--- config.mk ---
export PLATFORM = asap7
export DESIGN_NAME = spi_word_receiver
export DESIGN_NICKNAME = d
export VERILOG_FILES = /design/src/rtl/spi_word_receiver.sv
export SDC_FILE = /design/constraint.sdc
export NUM_CORES = 1
export LEC_CHECK = 0
export BUFFER_PORTS_ARGS = -buffer_cell BUFx2_ASAP7_75t_R
export CAP_MARGIN = 20
export CORE_MARGIN = 1.5
export CORE_UTILIZATION = 32
export CORNER = TC
export DETAILED_ROUTE_END_ITERATION = 10
export PLACE_DENSITY_LB_ADDON = 0.3
export SLEW_MARGIN = 20
export SYNTH_ARGS = -nofsm -noshare
export SYNTH_HDL_FRONTEND = slang
export SYNTH_SLANG_ARGS = --single-unit
--- constraint.sdc ---
# times in ps, capacitances in fF
create_clock -name i_clk -period 430 [get_ports i_clk]
set_input_delay 0 -clock i_clk [delete_from_list [all_inputs] [get_ports i_clk]]
set_output_delay 0 -clock i_clk [all_outputs]
set_load 0.5 [all_outputs]
--- src/rtl/spi_word_receiver.sv ---
// SPI mode-0 slave that deserialises MSB-first command words into a small
// first-word-fall-through FIFO with a valid/ready consumer port.
module spi_word_receiver #(
    parameter int unsigned WORD_BITS   = 24,
    parameter int unsigned FIFO_DEPTH  = 8,
    parameter int unsigned SYNC_STAGES = 2
) (
    input  logic                          i_clk,
    input  logic                          i_rst,
    input  logic                          i_spi_clk,
    input  logic                          i_spi_cs,
    input  logic                          i_spi_mosi,
    output logic [WORD_BITS-1:0]          o_word_data,
    output logic                          o_word_valid,
    input  logic                          i_word_ready,
    output logic [$clog2(FIFO_DEPTH):0]   o_fifo_level,
    output logic                          o_overflow,
    output logic                          o_frame_err,
    input  logic                          i_clear_err
);

    localparam int unsigned AW = $clog2(FIFO_DEPTH);
    localparam int unsigned CW = $clog2(WORD_BITS);

    typedef enum logic {StIdle, StActive} state_t;

    logic [SYNC_STAGES-1:0] sck_sync, cs_sync, mosi_sync;
    logic                   sck_d, cs_d;
    logic                   sck_rise_q, cs_fall_q, cs_rise_q, mosi_q;

    state_t                 state_q;
    logic [CW-1:0]          cnt_q;
    logic [WORD_BITS-1:0]   shreg_q;
    logic                   push_q;

    logic [WORD_BITS-1:0]   mem [FIFO_DEPTH];
    logic [AW:0]            wptr_q, rptr_q, wptr_d, rptr_d;
    logic                   pop, full, accept;
    logic [WORD_BITS-1:0]   data_d;

    // CS sync resets low so a CS already low at reset release is not seen as a falling edge.
    always_ff @(posedge i_clk or posedge i_rst) begin
        if (i_rst) begin
            sck_sync   <= '0;
            cs_sync    <= '0;
            mosi_sync  <= '0;
            sck_d      <= 1'b0;
            cs_d       <= 1'b0;
            sck_rise_q <= 1'b0;
            cs_fall_q  <= 1'b0;
            cs_rise_q  <= 1'b0;
            mosi_q     <= 1'b0;
        end else begin
            sck_sync   <= {sck_sync[SYNC_STAGES-2:0], i_spi_clk};
            cs_sync    <= {cs_sync[SYNC_STAGES-2:0], i_spi_cs};
            mosi_sync  <= {mosi_sync[SYNC_STAGES-2:0], i_spi_mosi};
            sck_d      <= sck_sync[SYNC_STAGES-1];
            cs_d       <= cs_sync[SYNC_STAGES-1];
            sck_rise_q <= sck_sync[SYNC_STAGES-1] & ~sck_d;
            cs_fall_q  <= ~cs_sync[SYNC_STAGES-1] & cs_d;
            cs_rise_q  <= cs_sync[SYNC_STAGES-1] & ~cs_d;
            mosi_q     <= mosi_sync[SYNC_STAGES-1];
        end
    end

    always_ff @(posedge i_clk or posedge i_rst) begin
        if (i_rst) begin
            state_q     <= StIdle;
            cnt_q       <= '0;
            shreg_q     <= '0;
            push_q      <= 1'b0;
            o_frame_err <= 1'b0;
        end else begin
            push_q      <= 1'b0;
            o_frame_err <= o_frame_err & ~i_clear_err;
            case (state_q)
                StIdle: begin
                    cnt_q <= '0;
                    if (cs_fall_q) begin
                        state_q <= StActive;
                    end
                end
                StActive: begin
                    if (cs_rise_q) begin
                        state_q <= StIdle;
                        cnt_q   <= '0;
                        if (cnt_q != '0) begin
                            o_frame_err <= 1'b1;
                        end
                    end else if (sck_rise_q) begin
                        shreg_q <= {shreg_q[WORD_BITS-2:0], mosi_q};
                        if (cnt_q == CW'(WORD_BITS - 1)) begin
                            cnt_q  <= '0;
                            push_q <= 1'b1;
                        end else begin
                            cnt_q <= cnt_q + 1'b1;
                        end
                    end
                end
                default: state_q <= StIdle;
            endcase
        end
    end

    always_comb begin
        pop    = o_word_valid & i_word_ready;
        full   = (wptr_q[AW] != rptr_q[AW]) && (wptr_q[AW-1:0] == rptr_q[AW-1:0]);
        accept = push_q & (~full | pop);
        wptr_d = accept ? wptr_q + 1'b1 : wptr_q;
        rptr_d = pop ? rptr_q + 1'b1 : rptr_q;
        // The word being written this cycle becomes the head if it lands on the next read slot.
        if (accept && (wptr_q[AW-1:0] == rptr_d[AW-1:0])) begin
            data_d = shreg_q;
        end else begin
            data_d = mem[rptr_d[AW-1:0]];
        end
    end

    always_ff @(posedge i_clk) begin
        if (accept) begin
            mem[wptr_q[AW-1:0]] <= shreg_q;
        end
    end

    always_ff @(posedge i_clk or posedge i_rst) begin
        if (i_rst) begin
            wptr_q       <= '0;
            rptr_q       <= '0;
            o_word_valid <= 1'b0;
            o_word_data  <= '0;
            o_fifo_level <= '0;
            o_overflow   <= 1'b0;
        end else begin
            wptr_q       <= wptr_d;
            rptr_q       <= rptr_d;
            o_word_valid <= wptr_d != rptr_d;
            o_word_data  <= data_d;
            o_fifo_level <= wptr_d - rptr_d;
            o_overflow   <= (o_overflow & ~i_clear_err) | (push_q & ~accept);
        end
    end

endmodule

--- asap7_excerpts/config.mk ---
# From asap7/config.mk (excerpt)
# The design's config.mk overrides what is set with ?=.
export DONT_USE_CELLS          = *x1p*_ASAP7* *xp*_ASAP7*
export DONT_USE_CELLS          += SDF* ICG*
export PLACE_DENSITY ?= 0.60
export MIN_ROUTING_LAYER       ?= M2
export MIN_CLK_ROUTING_LAYER   ?= M4
export MAX_ROUTING_LAYER       ?= M7
--- asap7_excerpts/tech.lef ---
# From asap7/lef/asap7_tech_1x_201209.lef (excerpt)
LAYER M1
  TYPE ROUTING ;
  DIRECTION VERTICAL ;
  PITCH 0.036 ;
  WIDTH 0.018 ;
END M1
LAYER M2
  TYPE ROUTING ;
  DIRECTION HORIZONTAL ;
  WIDTH 0.018 ;
  PITCH 0.045 0.036 ;
END M2
LAYER M3
  TYPE ROUTING ;
  DIRECTION VERTICAL ;
  PITCH 0.036 ;
  WIDTH 0.018 ;
END M3
LAYER M4
  TYPE ROUTING ;
  DIRECTION HORIZONTAL ;
  PITCH 0.048 ;
  WIDTH 0.024 ;
END M4
LAYER M5
  TYPE ROUTING ;
  DIRECTION VERTICAL ;
  PITCH 0.048 ;
  WIDTH 0.024 ;
END M5
LAYER M6
  TYPE ROUTING ;
  DIRECTION HORIZONTAL ;
  PITCH 0.064 ;
  WIDTH 0.032 ;
END M6
LAYER M7
  TYPE ROUTING ;
  DIRECTION VERTICAL ;
  PITCH 0.064 ;
  WIDTH 0.032 ;
  TYPE ROUTING ;
  DIRECTION VERTICAL ;
END M7
# From asap7/lef/asap7sc7p5t_28_R_1x_220121a.lef (excerpt)
SITE asap7sc7p5t
  CLASS CORE ;
  SIZE 0.054 BY 0.270 ;
END asap7sc7p5t
--- asap7_excerpts/setRC.tcl ---
# From asap7/setRC.tcl (excerpt)
# kohm/um and fF/um, for estimates until the routed wires are extracted.
set_layer_rc -layer M2 -resistance 4.62311E-02 -capacitance 1.84542E-01
set_layer_rc -layer M3 -resistance 3.63251E-02 -capacitance 1.53955E-01
set_layer_rc -layer M4 -resistance 2.03083E-02 -capacitance 1.89434E-01
set_layer_rc -layer M5 -resistance 1.93005E-02 -capacitance 1.71593E-01
set_layer_rc -layer M6 -resistance 1.18619E-02 -capacitance 1.76146E-01
set_layer_rc -layer M7 -resistance 1.25311E-02 -capacitance 1.47030E-01
set_wire_rc -signal -resistance 3.23151E-02 -capacitance 1.73323E-01
set_wire_rc -clock -resistance 5.13971E-02 -capacitance 1.44549E-01
--- asap7_excerpts/cells.lib ---
/* Excerpt of the cell library that the flow read, with its values unchanged. Cells: for some kinds
   of gate, the type with the most instances after synthesis. Some cells of the worst setup path
   after layout are included. Some of that path's arcs have their delay table, with only the index
   points near the path's slews and loads. Units and nominal conditions, the same in each file, are
   given once. Other cells, attributes and tables are omitted. */
/* asap7/lib/NLDM/asap7sc7p5t_AO_RVT_TT_nldm_211120.lib.gz */
library (asap7sc7p5t_AO_RVT_TT_nldm_211120) {
  delay_model : table_lookup;
  capacitive_load_unit (1,ff);
  leakage_power_unit : "1pW";
  time_unit : "1ps";
  voltage_unit : "1V";
  nom_temperature : 25;
  nom_voltage : 0.7;
  operating_conditions (PVT_0P7V_25C) {
    process : 1;
    temperature : 25;
    voltage : 0.7;
  }
  lu_table_template (delay_template_7x7_x1) {
    variable_1 : input_net_transition;
    variable_2 : total_output_net_capacitance;
  }
  cell (AO21x1_ASAP7_75t_R) {
    area : 0.08748;
    pin (Y) {
      direction : output;
      function : "(A1 * A2) + (B)";
      max_capacitance : 46.08;
      timing () {
        related_pin : "A1";
        timing_sense : positive_unate;
        timing_type : combinational;
        cell_fall (delay_template_7x7_x1) {
          index_1 ("80, 160");
          index_2 ("0.72, 1.44");
          values ( \
            "37.4254, 40.6912", \
            "47.9508, 51.4268" \
          );
        }
      }
      timing () {
        related_pin : "A2";
        timing_sense : positive_unate;
        timing_type : combinational;
        cell_fall (delay_template_7x7_x1) {
          index_1 ("5, 10, 20, 40");
          index_2 ("0.72, 1.44");
          values ( \
            "18.8993, 21.9158", \
            "20.3209, 23.341", \
            "23.3386, 26.3504", \
            "28.2761, 31.4172" \
          );
        }
      }
    }
    pin (A1) {
      direction : input;
      capacitance : 0.556025;
    }
    pin (A2) {
      direction : input;
      capacitance : 0.57002;
    }
    pin (B) {
      direction : input;
      capacitance : 0.570737;
    }
  }
  cell (AOI21x1_ASAP7_75t_R) {
    area : 0.11664;
    leakage_power () {
      value : 126.959;
    }
    pin (Y) {
      direction : output;
      function : "(!A1 * !B) + (!A2 * !B)";
      max_capacitance : 23.04;
    }
    pin (A1) {
      direction : input;
      capacitance : 1.11252;
    }
    pin (A2) {
      direction : input;
      capacitance : 0.963289;
    }
    pin (B) {
      direction : input;
      capacitance : 1.13437;
    }
  }
}
/* asap7/lib/NLDM/asap7sc7p5t_INVBUF_RVT_TT_nldm_220122.lib.gz */
library (asap7sc7p5t_INVBUF_RVT_TT_nldm_211120) {
  lu_table_template (delay_template_7x7_x1) {
    variable_1 : input_net_transition;
    variable_2 : total_output_net_capacitance;
  }
  cell (BUFx2_ASAP7_75t_R) {
    area : 0.0729;
    leakage_power () {
      value : 136.426;
    }
    pin (Y) {
      direction : output;
      function : "A";
      max_capacitance : 92.16;
    }
    pin (A) {
      direction : input;
      capacitance : 0.534279;
    }
  }
  cell (BUFx3_ASAP7_75t_R) {
    area : 0.08748;
    pin (Y) {
      direction : output;
      function : "A";
      max_capacitance : 92.16;
      timing () {
        related_pin : "A";
        timing_sense : positive_unate;
        timing_type : combinational;
        cell_fall (delay_template_7x7_x1) {
          index_1 ("10, 20, 40");
          index_2 ("46.08, 92.16");
          values ( \
            "68.7655, 118.733", \
            "72.2073, 122.171", \
            "78.6843, 128.637" \
          );
        }
      }
    }
    pin (A) {
      direction : input;
      capacitance : 0.62959;
    }
  }
}
/* asap7/lib/NLDM/asap7sc7p5t_OA_RVT_TT_nldm_211120.lib.gz */
library (asap7sc7p5t_OA_RVT_TT_nldm_211120) {
  lu_table_template (delay_template_7x7_x1) {
    variable_1 : input_net_transition;
    variable_2 : total_output_net_capacitance;
  }
  cell (OA21x2_ASAP7_75t_R) {
    area : 0.10206;
    pin (Y) {
      direction : output;
      function : "(A1 * B) + (A2 * B)";
      max_capacitance : 92.16;
      timing () {
        related_pin : "A2";
        timing_sense : positive_unate;
        timing_type : combinational;
        cell_rise (delay_template_7x7_x1) {
          index_1 ("10, 20");
          index_2 ("1.44, 2.88");
          values ( \
            "21.9589, 25.6327", \
            "25.0815, 28.7889" \
          );
        }
      }
    }
    pin (A1) {
      direction : input;
      capacitance : 0.554684;
    }
    pin (A2) {
      direction : input;
      capacitance : 0.584891;
    }
    pin (B) {
      direction : input;
      capacitance : 0.572654;
    }
  }
}
/* asap7/lib/NLDM/asap7sc7p5t_SEQ_RVT_TT_nldm_220123.lib */
library (asap7sc7p5t_SEQ_RVT_TT_nldm_220123) {
  lu_table_template (delay_template_7x7) {
    variable_1 : input_net_transition;
    variable_2 : total_output_net_capacitance;
  }
  cell (DFFASRHQNx1_ASAP7_75t_R) {
    area : 0.37908;
    pin (QN) {
      direction : output;
      function : "IQN";
      max_capacitance : 46.08;
      timing () {
        related_pin : "CLK";
        timing_sense : non_unate;
        timing_type : rising_edge;
        cell_fall (delay_template_7x7) {
          index_1 ("10, 20");
          index_2 ("2.88, 5.76, 11.52");
          values ( \
            "68.9454, 82.3745, 103.994", \
            "72.3062, 85.7377, 107.359" \
          );
        }
      }
    }
    pin (CLK) {
      direction : input;
      capacitance : 0.462899;
    }
    pin (D) {
      direction : input;
      capacitance : 0.561679;
    }
    pin (RESETN) {
      direction : input;
      capacitance : 0.73979;
    }
    pin (SETN) {
      direction : input;
      capacitance : 1.07945;
    }
    ff (IQN,IQNN) {
      clear : "!SETN";
      clocked_on : "CLK";
      next_state : "!D";
      preset : "!RESETN";
    }
  }
  cell (DFFHQNx1_ASAP7_75t_R) {
    area : 0.2916;
    leakage_power () {
      value : 229.737;
    }
    pin (QN) {
      direction : output;
      function : "IQN";
      max_capacitance : 46.08;
    }
    pin (CLK) {
      direction : input;
      capacitance : 0.474736;
    }
    pin (D) {
      direction : input;
      capacitance : 0.558822;
    }
    ff (IQN,IQNN) {
      clocked_on : "CLK";
      next_state : "!D";
    }
  }
}
/* asap7/lib/NLDM/asap7sc7p5t_SIMPLE_RVT_TT_nldm_211120.lib.gz */
library (asap7sc7p5t_SIMPLE_RVT_TT_nldm_211120) {
  lu_table_template (delay_template_7x7_x1) {
    variable_1 : input_net_transition;
    variable_2 : total_output_net_capacitance;
  }
  cell (AND2x2_ASAP7_75t_R) {
    area : 0.08748;
    leakage_power () {
      value : 149.786;
    }
    pin (Y) {
      direction : output;
      function : "(A * B)";
      max_capacitance : 92.16;
    }
    pin (A) {
      direction : input;
      capacitance : 0.483326;
    }
    pin (B) {
      direction : input;
      capacitance : 0.526322;
    }
  }
  cell (NOR2x1_ASAP7_75t_R) {
    area : 0.08748;
    pin (Y) {
      direction : output;
      function : "(!A * !B)";
      max_capacitance : 46.08;
      timing () {
        related_pin : "A";
        timing_sense : negative_unate;
        timing_type : combinational;
        cell_rise (delay_template_7x7_x1) {
          index_1 ("10, 20");
          index_2 ("0.72, 1.44");
          values ( \
            "11.0345, 13.9278", \
            "13.4771, 16.6966" \
          );
        }
      }
    }
    pin (A) {
      direction : input;
      capacitance : 1.00136;
    }
    pin (B) {
      direction : input;
      capacitance : 1.01718;
    }
  }
  cell (OR3x1_ASAP7_75t_R) {
    area : 0.08748;
    leakage_power () {
      value : 98.7865;
    }
    pin (Y) {
      direction : output;
      function : "(A) + (B) + (C)";
      max_capacitance : 46.08;
      timing () {
        related_pin : "B";
        timing_sense : positive_unate;
        timing_type : combinational;
        cell_fall (delay_template_7x7_x1) {
          index_1 ("40, 80, 160");
          index_2 ("2.88, 5.76");
          values ( \
            "45.0603, 55.3883", \
            "52.2006, 62.8343", \
            "62.7755, 73.5906" \
          );
        }
      }
    }
    pin (A) {
      direction : input;
      capacitance : 0.591509;
    }
    pin (B) {
      direction : input;
      capacitance : 0.553062;
    }
    pin (C) {
      direction : input;
      capacitance : 0.553348;
    }
  }
}
Use of the excerpt's cells after synthesis
{"cell": "AOI21x1", "count": 217, "area_um2": 25.311}
{"cell": "AND2x2", "count": 198, "area_um2": 17.321}
{"cell": "DFFHQNx1", "count": 192, "area_um2": 55.987}
{"cell": "AO21x1", "count": 146, "area_um2": 12.772}
{"cell": "BUFx2", "count": 127, "area_um2": 9.258}
{"cell": "DFFASRHQNx1", "count": 82, "area_um2": 31.085}
{"cell": "OR3x1", "count": 57, "area_um2": 4.986}
{"cell": "NOR2x1", "count": 31, "area_um2": 2.712}
{"cell": "OA21x2", "count": 28, "area_um2": 2.858}
{"cell": "BUFx3", "count": 2, "area_um2": 0.175}
{"cell": "types not in the excerpt (25)", "count": 264, "area_um2": 24.640}
{"cell": "all cells", "count": 1344, "area_um2": 187.105}

Slew, load and delay along the final worst setup path
Loads are pin plus wire capacitance. Wire resistance can move a delay away from a plain table lookup.
{"block": "layout_launch", "path_type": "flip-flop to flip-flop", "launch_clock_arrival_ps": 85.6}
{"cell": "DFFASRHQNx1", "pins": "CLK->QN", "edges": "rise->fall", "wire_delay_in_ps": 0.0, "input_slew_ps": 16.6, "fanout": 7, "load_cap_fF": 6.25, "arc_delay_ps": 86.2}
{"cell": "OR3x1", "pins": "B->Y", "edges": "fall->fall", "wire_delay_in_ps": 0.3, "input_slew_ps": 61.2, "fanout": 4, "load_cap_fF": 3.59, "arc_delay_ps": 51.2}
{"cell": "BUFx3", "pins": "A->Y", "edges": "fall->fall", "wire_delay_in_ps": 0.4, "input_slew_ps": 32.9, "fanout": 61, "load_cap_fF": 50.90, "arc_delay_ps": 69.9}
{"cell": "AO21x1", "pins": "A1->Y", "edges": "fall->fall", "wire_delay_in_ps": 21.3, "input_slew_ps": 148.8, "fanout": 1, "load_cap_fF": 0.63, "arc_delay_ps": 46.0}
{"cell": "AO21x1", "pins": "A2->Y", "edges": "fall->fall", "wire_delay_in_ps": 0.0, "input_slew_ps": 12.7, "fanout": 1, "load_cap_fF": 0.74, "arc_delay_ps": 21.2}
{"cell": "OA211x2", "pins": "B->Y", "edges": "fall->fall", "wire_delay_in_ps": 0.1, "input_slew_ps": 10.3, "fanout": 1, "load_cap_fF": 1.17, "arc_delay_ps": 36.1}
{"cell": "NOR2x1", "pins": "A->Y", "edges": "fall->rise", "wire_delay_in_ps": 0.1, "input_slew_ps": 15.1, "fanout": 1, "load_cap_fF": 0.92, "arc_delay_ps": 13.1}
{"cell": "OA21x2", "pins": "A2->Y", "edges": "rise->rise", "wire_delay_in_ps": 0.1, "input_slew_ps": 14.2, "fanout": 1, "load_cap_fF": 0.73, "arc_delay_ps": 21.4}
{"block": "layout_path_end", "arrival_ps": 453.3, "t_required_ps": 496.4, "path_slack_ps": 43.1}

==> run summary <==
In the final layout, flip-flops and latches occupy 87.07 µm². The sequential power share is 0.378, and the average footprint of a synthesized cell is 0.1392 µm². For the number of levels in the clock H-tree, the log shows 1. The maximum clock frequency came out at 2585 MHz. Most instantiated flip-flop cell in the synthesis netlist: DFFHQNx1_ASAP7_75t_R. The number of antenna diodes in the final layout is 0. The worst max-slew margin expressed relative to the limit was 0.3489; the number of buffers on the longest clock path was 3. The share of total power in the clock network was 0.236. Max-cap violations in this run came to 0. The commonest cells after synthesis are AOI21x1_ASAP7_75t_R, AND2x2_ASAP7_75t_R, DFFHQNx1_ASAP7_75t_R, AO21x1_ASAP7_75t_R, BUFx2_ASAP7_75t_R.

The overall routing resource usage is 0.07072, and the longest individual stage delay on the worst path is 86 ps. For the number of pins with negative max-slew slack in the final report, the log shows 0. Final worst setup slack: 43.11 ps. Synthesis handed over a netlist of 1344 instances. The fraction of layout cells with a size suffix above 1 came out at 0.3088.

In the final design database the tool counted 1425 nets. The net switching fraction of the power came out at 0.3506. The tools report the starting density of the core as 0.3226. Placeable core area: 580.0 µm². Cell internal power was estimated by the tool at 1737 µW. The area of the mapped netlist is 187.1 µm². The run gives 2720 as the count of filler cells inserted in the layout.

The vias after detailed routing was 12369. The flow ran to the end, and the final reports show no timing, DRC or antenna violations. The tools report the first-pass GRT wire length as 6547 µm. Worst setup path category: flop to flop. STA puts the critical path data arrival time at 453 ps. Summing all placed instances gives a cell area of 192.6 µm². The die width is 27.18 µm. Weighted congestion reported at the end of routability-driven placement: 0.5483. The static leakage power was 0.1905 µW.

The number of iterations in the first detailed-routing pass was 4; the synthesis warning total was 1. The ratio of total power to cell area works out to 13160 nW/µm². The global-route congestion overflow total came out at 0.

The cell with the most instances after synthesis was AOI21x1_ASAP7_75t_R. The tools report the post-route antenna net violation count as 0. The share of synthesized flip-flops with an asynchronous set or reset is 0.2993, and the maximum fanout encountered on the critical timing path is 61.

The accumulated negative setup slack is 0 ps. In the post-synthesis netlist, the biggest area contributors are DFFHQNx1_ASAP7_75t_R, DFFASRHQNx1_ASAP7_75t_R, AOI21x1_ASAP7_75t_R. For the tightest hold margin, the log shows 3.490 ps.

The area growth from synthesis to layout came out at 8.650%. At the worst endpoint, the required time is 496 ps. Measured along the y axis, the die boundary spans 27.18 µm. For the pin with the worst max-slew slack, the measured transition is 208.4 ps. Clock period minus worst slack: 386.9 ps. After detailed routing, the average wire length per cell comes to 2.748 µm. IR analysis of the VDD net gives a maximum drop of 0.005088 V. The slowest stage cell on the critical path was DFFASRHQNx1_ASAP7_75t_R. Top cell type by total area after synthesis: DFFHQNx1_ASAP7_75t_R.

In the routed layout, each cell is associated on average with a via count of 7.702. The tree is rooted in a BUFx8_ASAP7_75t_R. The clock latency on the worst-skew pair was 89 ps; the pin count of the biggest net entering global routing was 62. For the cell area after layout, the log shows 203.3 µm².

The synthesized netlist contains 35 unique library cells. In this run, synthesis produced a sequential element count of 274. For this run, design rule violations remaining after detail routing come to 0.

The run gives 0.387 as the combinational share of power. During placement, the flow inserted port buffers numbering 37. The min-delay analysis places its worst path in the category input pin to async pin.

The die covers 738.8 µm². Clock-pin slew was measured on the worst setup and hold paths at 18 ps. The logs give 0.4654 for the fraction of the yosys area taken by sequential cells and 938.0 µW for the switching power summed over all nets. The dominant cell type by count on the critical path is AO21x1_ASAP7_75t_R.

The portion of the clock cycle consumed by the worst path in the final layout was 0.8997. The DRC marker count from the first detailed-route iteration was 209. The number of endpoints with negative hold slack in the final report is 0, and the number of placed I/O pins is 38. The worst setup path is launched from a flop. Setup repair after global routing left no endpoint under its margin.

Setup violations remaining at the end of the flow were counted as 0. The run gives 87.71 µm² as the footprint of the multi-input gates. Clock skew on the completed layout was measured at 8.651 ps. After legalization and detailed placement, the total HPWL measured 2509 µm.

For the overall power of the completed layout, the log shows 2675 µW. TritonCTS built the clock tree. Critical path endpoint category: a flop. The TritonCTS sink count is 274, and the CTS buffer count is 17.

In this run the core area contains 89 standard-cell rows. The fraction of post-synthesis cell area in the top cell type by area was 0.2992; the overall routed net length was 4414 µm. Number of global-route vias before repair: 11069.

OpenSTA, run right after detailed placement, puts the worst setup slack at 55.84 ps. The signal on the critical path passes through OR3x1, BUFx3, AO21x1, AO21x1, OA211x2, NOR2x1, OA21x2.
==> cell usage in the layout (no fill, tap or decap), drive strengths merged <==
cell / Yosys / final
TIEHI: 1 / 82
NOR3: 3 / 3
CKINVDC: 0 / 2
OAI21: 2 / 2
AND5: 1 / 1
OR3: 58 / 58
XOR2: 6 / 6
BUF: 133 / 130
AO22: 1 / 1
AOI21: 217 / 217
MAJ: 2 / 2
NAND2: 30 / 30
NOR2: 31 / 31
AO32: 1 / 1
AND4: 2 / 2
INV: 53 / 57
DFFASRHQN: 82 / 82
OA21: 28 / 28
DFFHQN: 192 / 192
AND3: 82 / 82
OR5: 2 / 2
OR4: 3 / 3
AND2: 198 / 198
XNOR2: 13 / 13
OR2: 6 / 6
OA211: 49 / 49
FA: 1 / 1
AO21: 147 / 147
==> flip-flops by register name (all words and copies together), names as in the netlist, 4 cells and up <==
signal,flops
mem,192
o_word_data,24
shreg_q,24
cnt_q,5
o_fifo_level,4
rptr_q,4
wptr_q,4
==> worst max-delay path, delay by kind of cell (launching register included) <==
family                 cells  cell delay [ps]
AO/OA/AOI/OAI              4              125
buffers and inverters      1               70
flip-flops                 1               86
AND/OR/NAND/NOR            2               64
==> per-stage QoR <==
stage,cells,utilization
after global routing,1606,0.3505
final,1606,0.3505
after floorplan,1425,-
after CTS,1604,0.3494
after global placement,1544,0.3321
after detailed placement,1544,0.3321
==> final cells by class <==
cell class,instances,area share
Clock buffer,24,0.03335
Multi-Input combinational cell,883,0.4315
Clock inverter,6,0.005236
Tap cell,178,0.02553
Timing Repair Buffer,106,0.04683
Inverter,53,0.01162
Tie cell,82,0.01764
Sequential cell,274,0.4283
==> worst paths after layout <==
kind	startpoint	to	slack, ps	cells after the start
min in group i_clk	i_word_ready	o_overflow	5	5
hold / removal	i_rst	o_word_data[9]	3	7
setup / recovery	rptr_q[0]	o_word_data[23]	43	7
hold reg to reg	mosi_sync[0]	mosi_sync[1]	43	1
max in group asynchronous	i_rst	o_word_data[19]	323	9
setup reg to reg	rptr_q[0]	o_word_data[23]	43	7
==> routing by layer <==
layer,vias up,global-route usage,routed length [µm]
M3,591,0.1494,2218
M7,-,0,0
M2,7151,0.1703,1805
M1,4572,-,-
M5,0,0.009039,60
M4,55,0.01305,329
M6,0,0,0
==> power groups by stage <==
| stage | clock [µW] | sequential [µW] | combinational (µW) |
|---|---|---|---|
| 2_1_floorplan | 0 | 918 | 985 |
| 3_3_place_gp | 0 | 1040 | 1030 |
| 3_5_place_dp | 0 | 1040 | 1030 |
| 4_1_cts | 638 | 1010 | 1040 |
| 5_1_grt | 659 | 1020 | 1080 |
| 6_report | 630 | 1010 | 1030 |
==> kinds of logic (layout without fill, tap and decap cells) <==
kind of cell,Yosys count,in the layout,synth area share
other,1,82,0.0002338
and+or+nand+nor,416,416,0.1972
AOI/OAI and AO/OA,445,445,0.2525
xor gates and xnor gates,19,19,0.01652
DFF,274,274,0.4654
adders and majority gates,3,3,0.002494
buffers and inverters,186,189,0.06569
==> repair_timing <==
action	CTS	global route
hold buffers	30	0
endpoints found under the hold margin	56	0
resized for setup	0	0
setup buffers	0	0
Note: power is estimated with default switching activity, not from simulation.
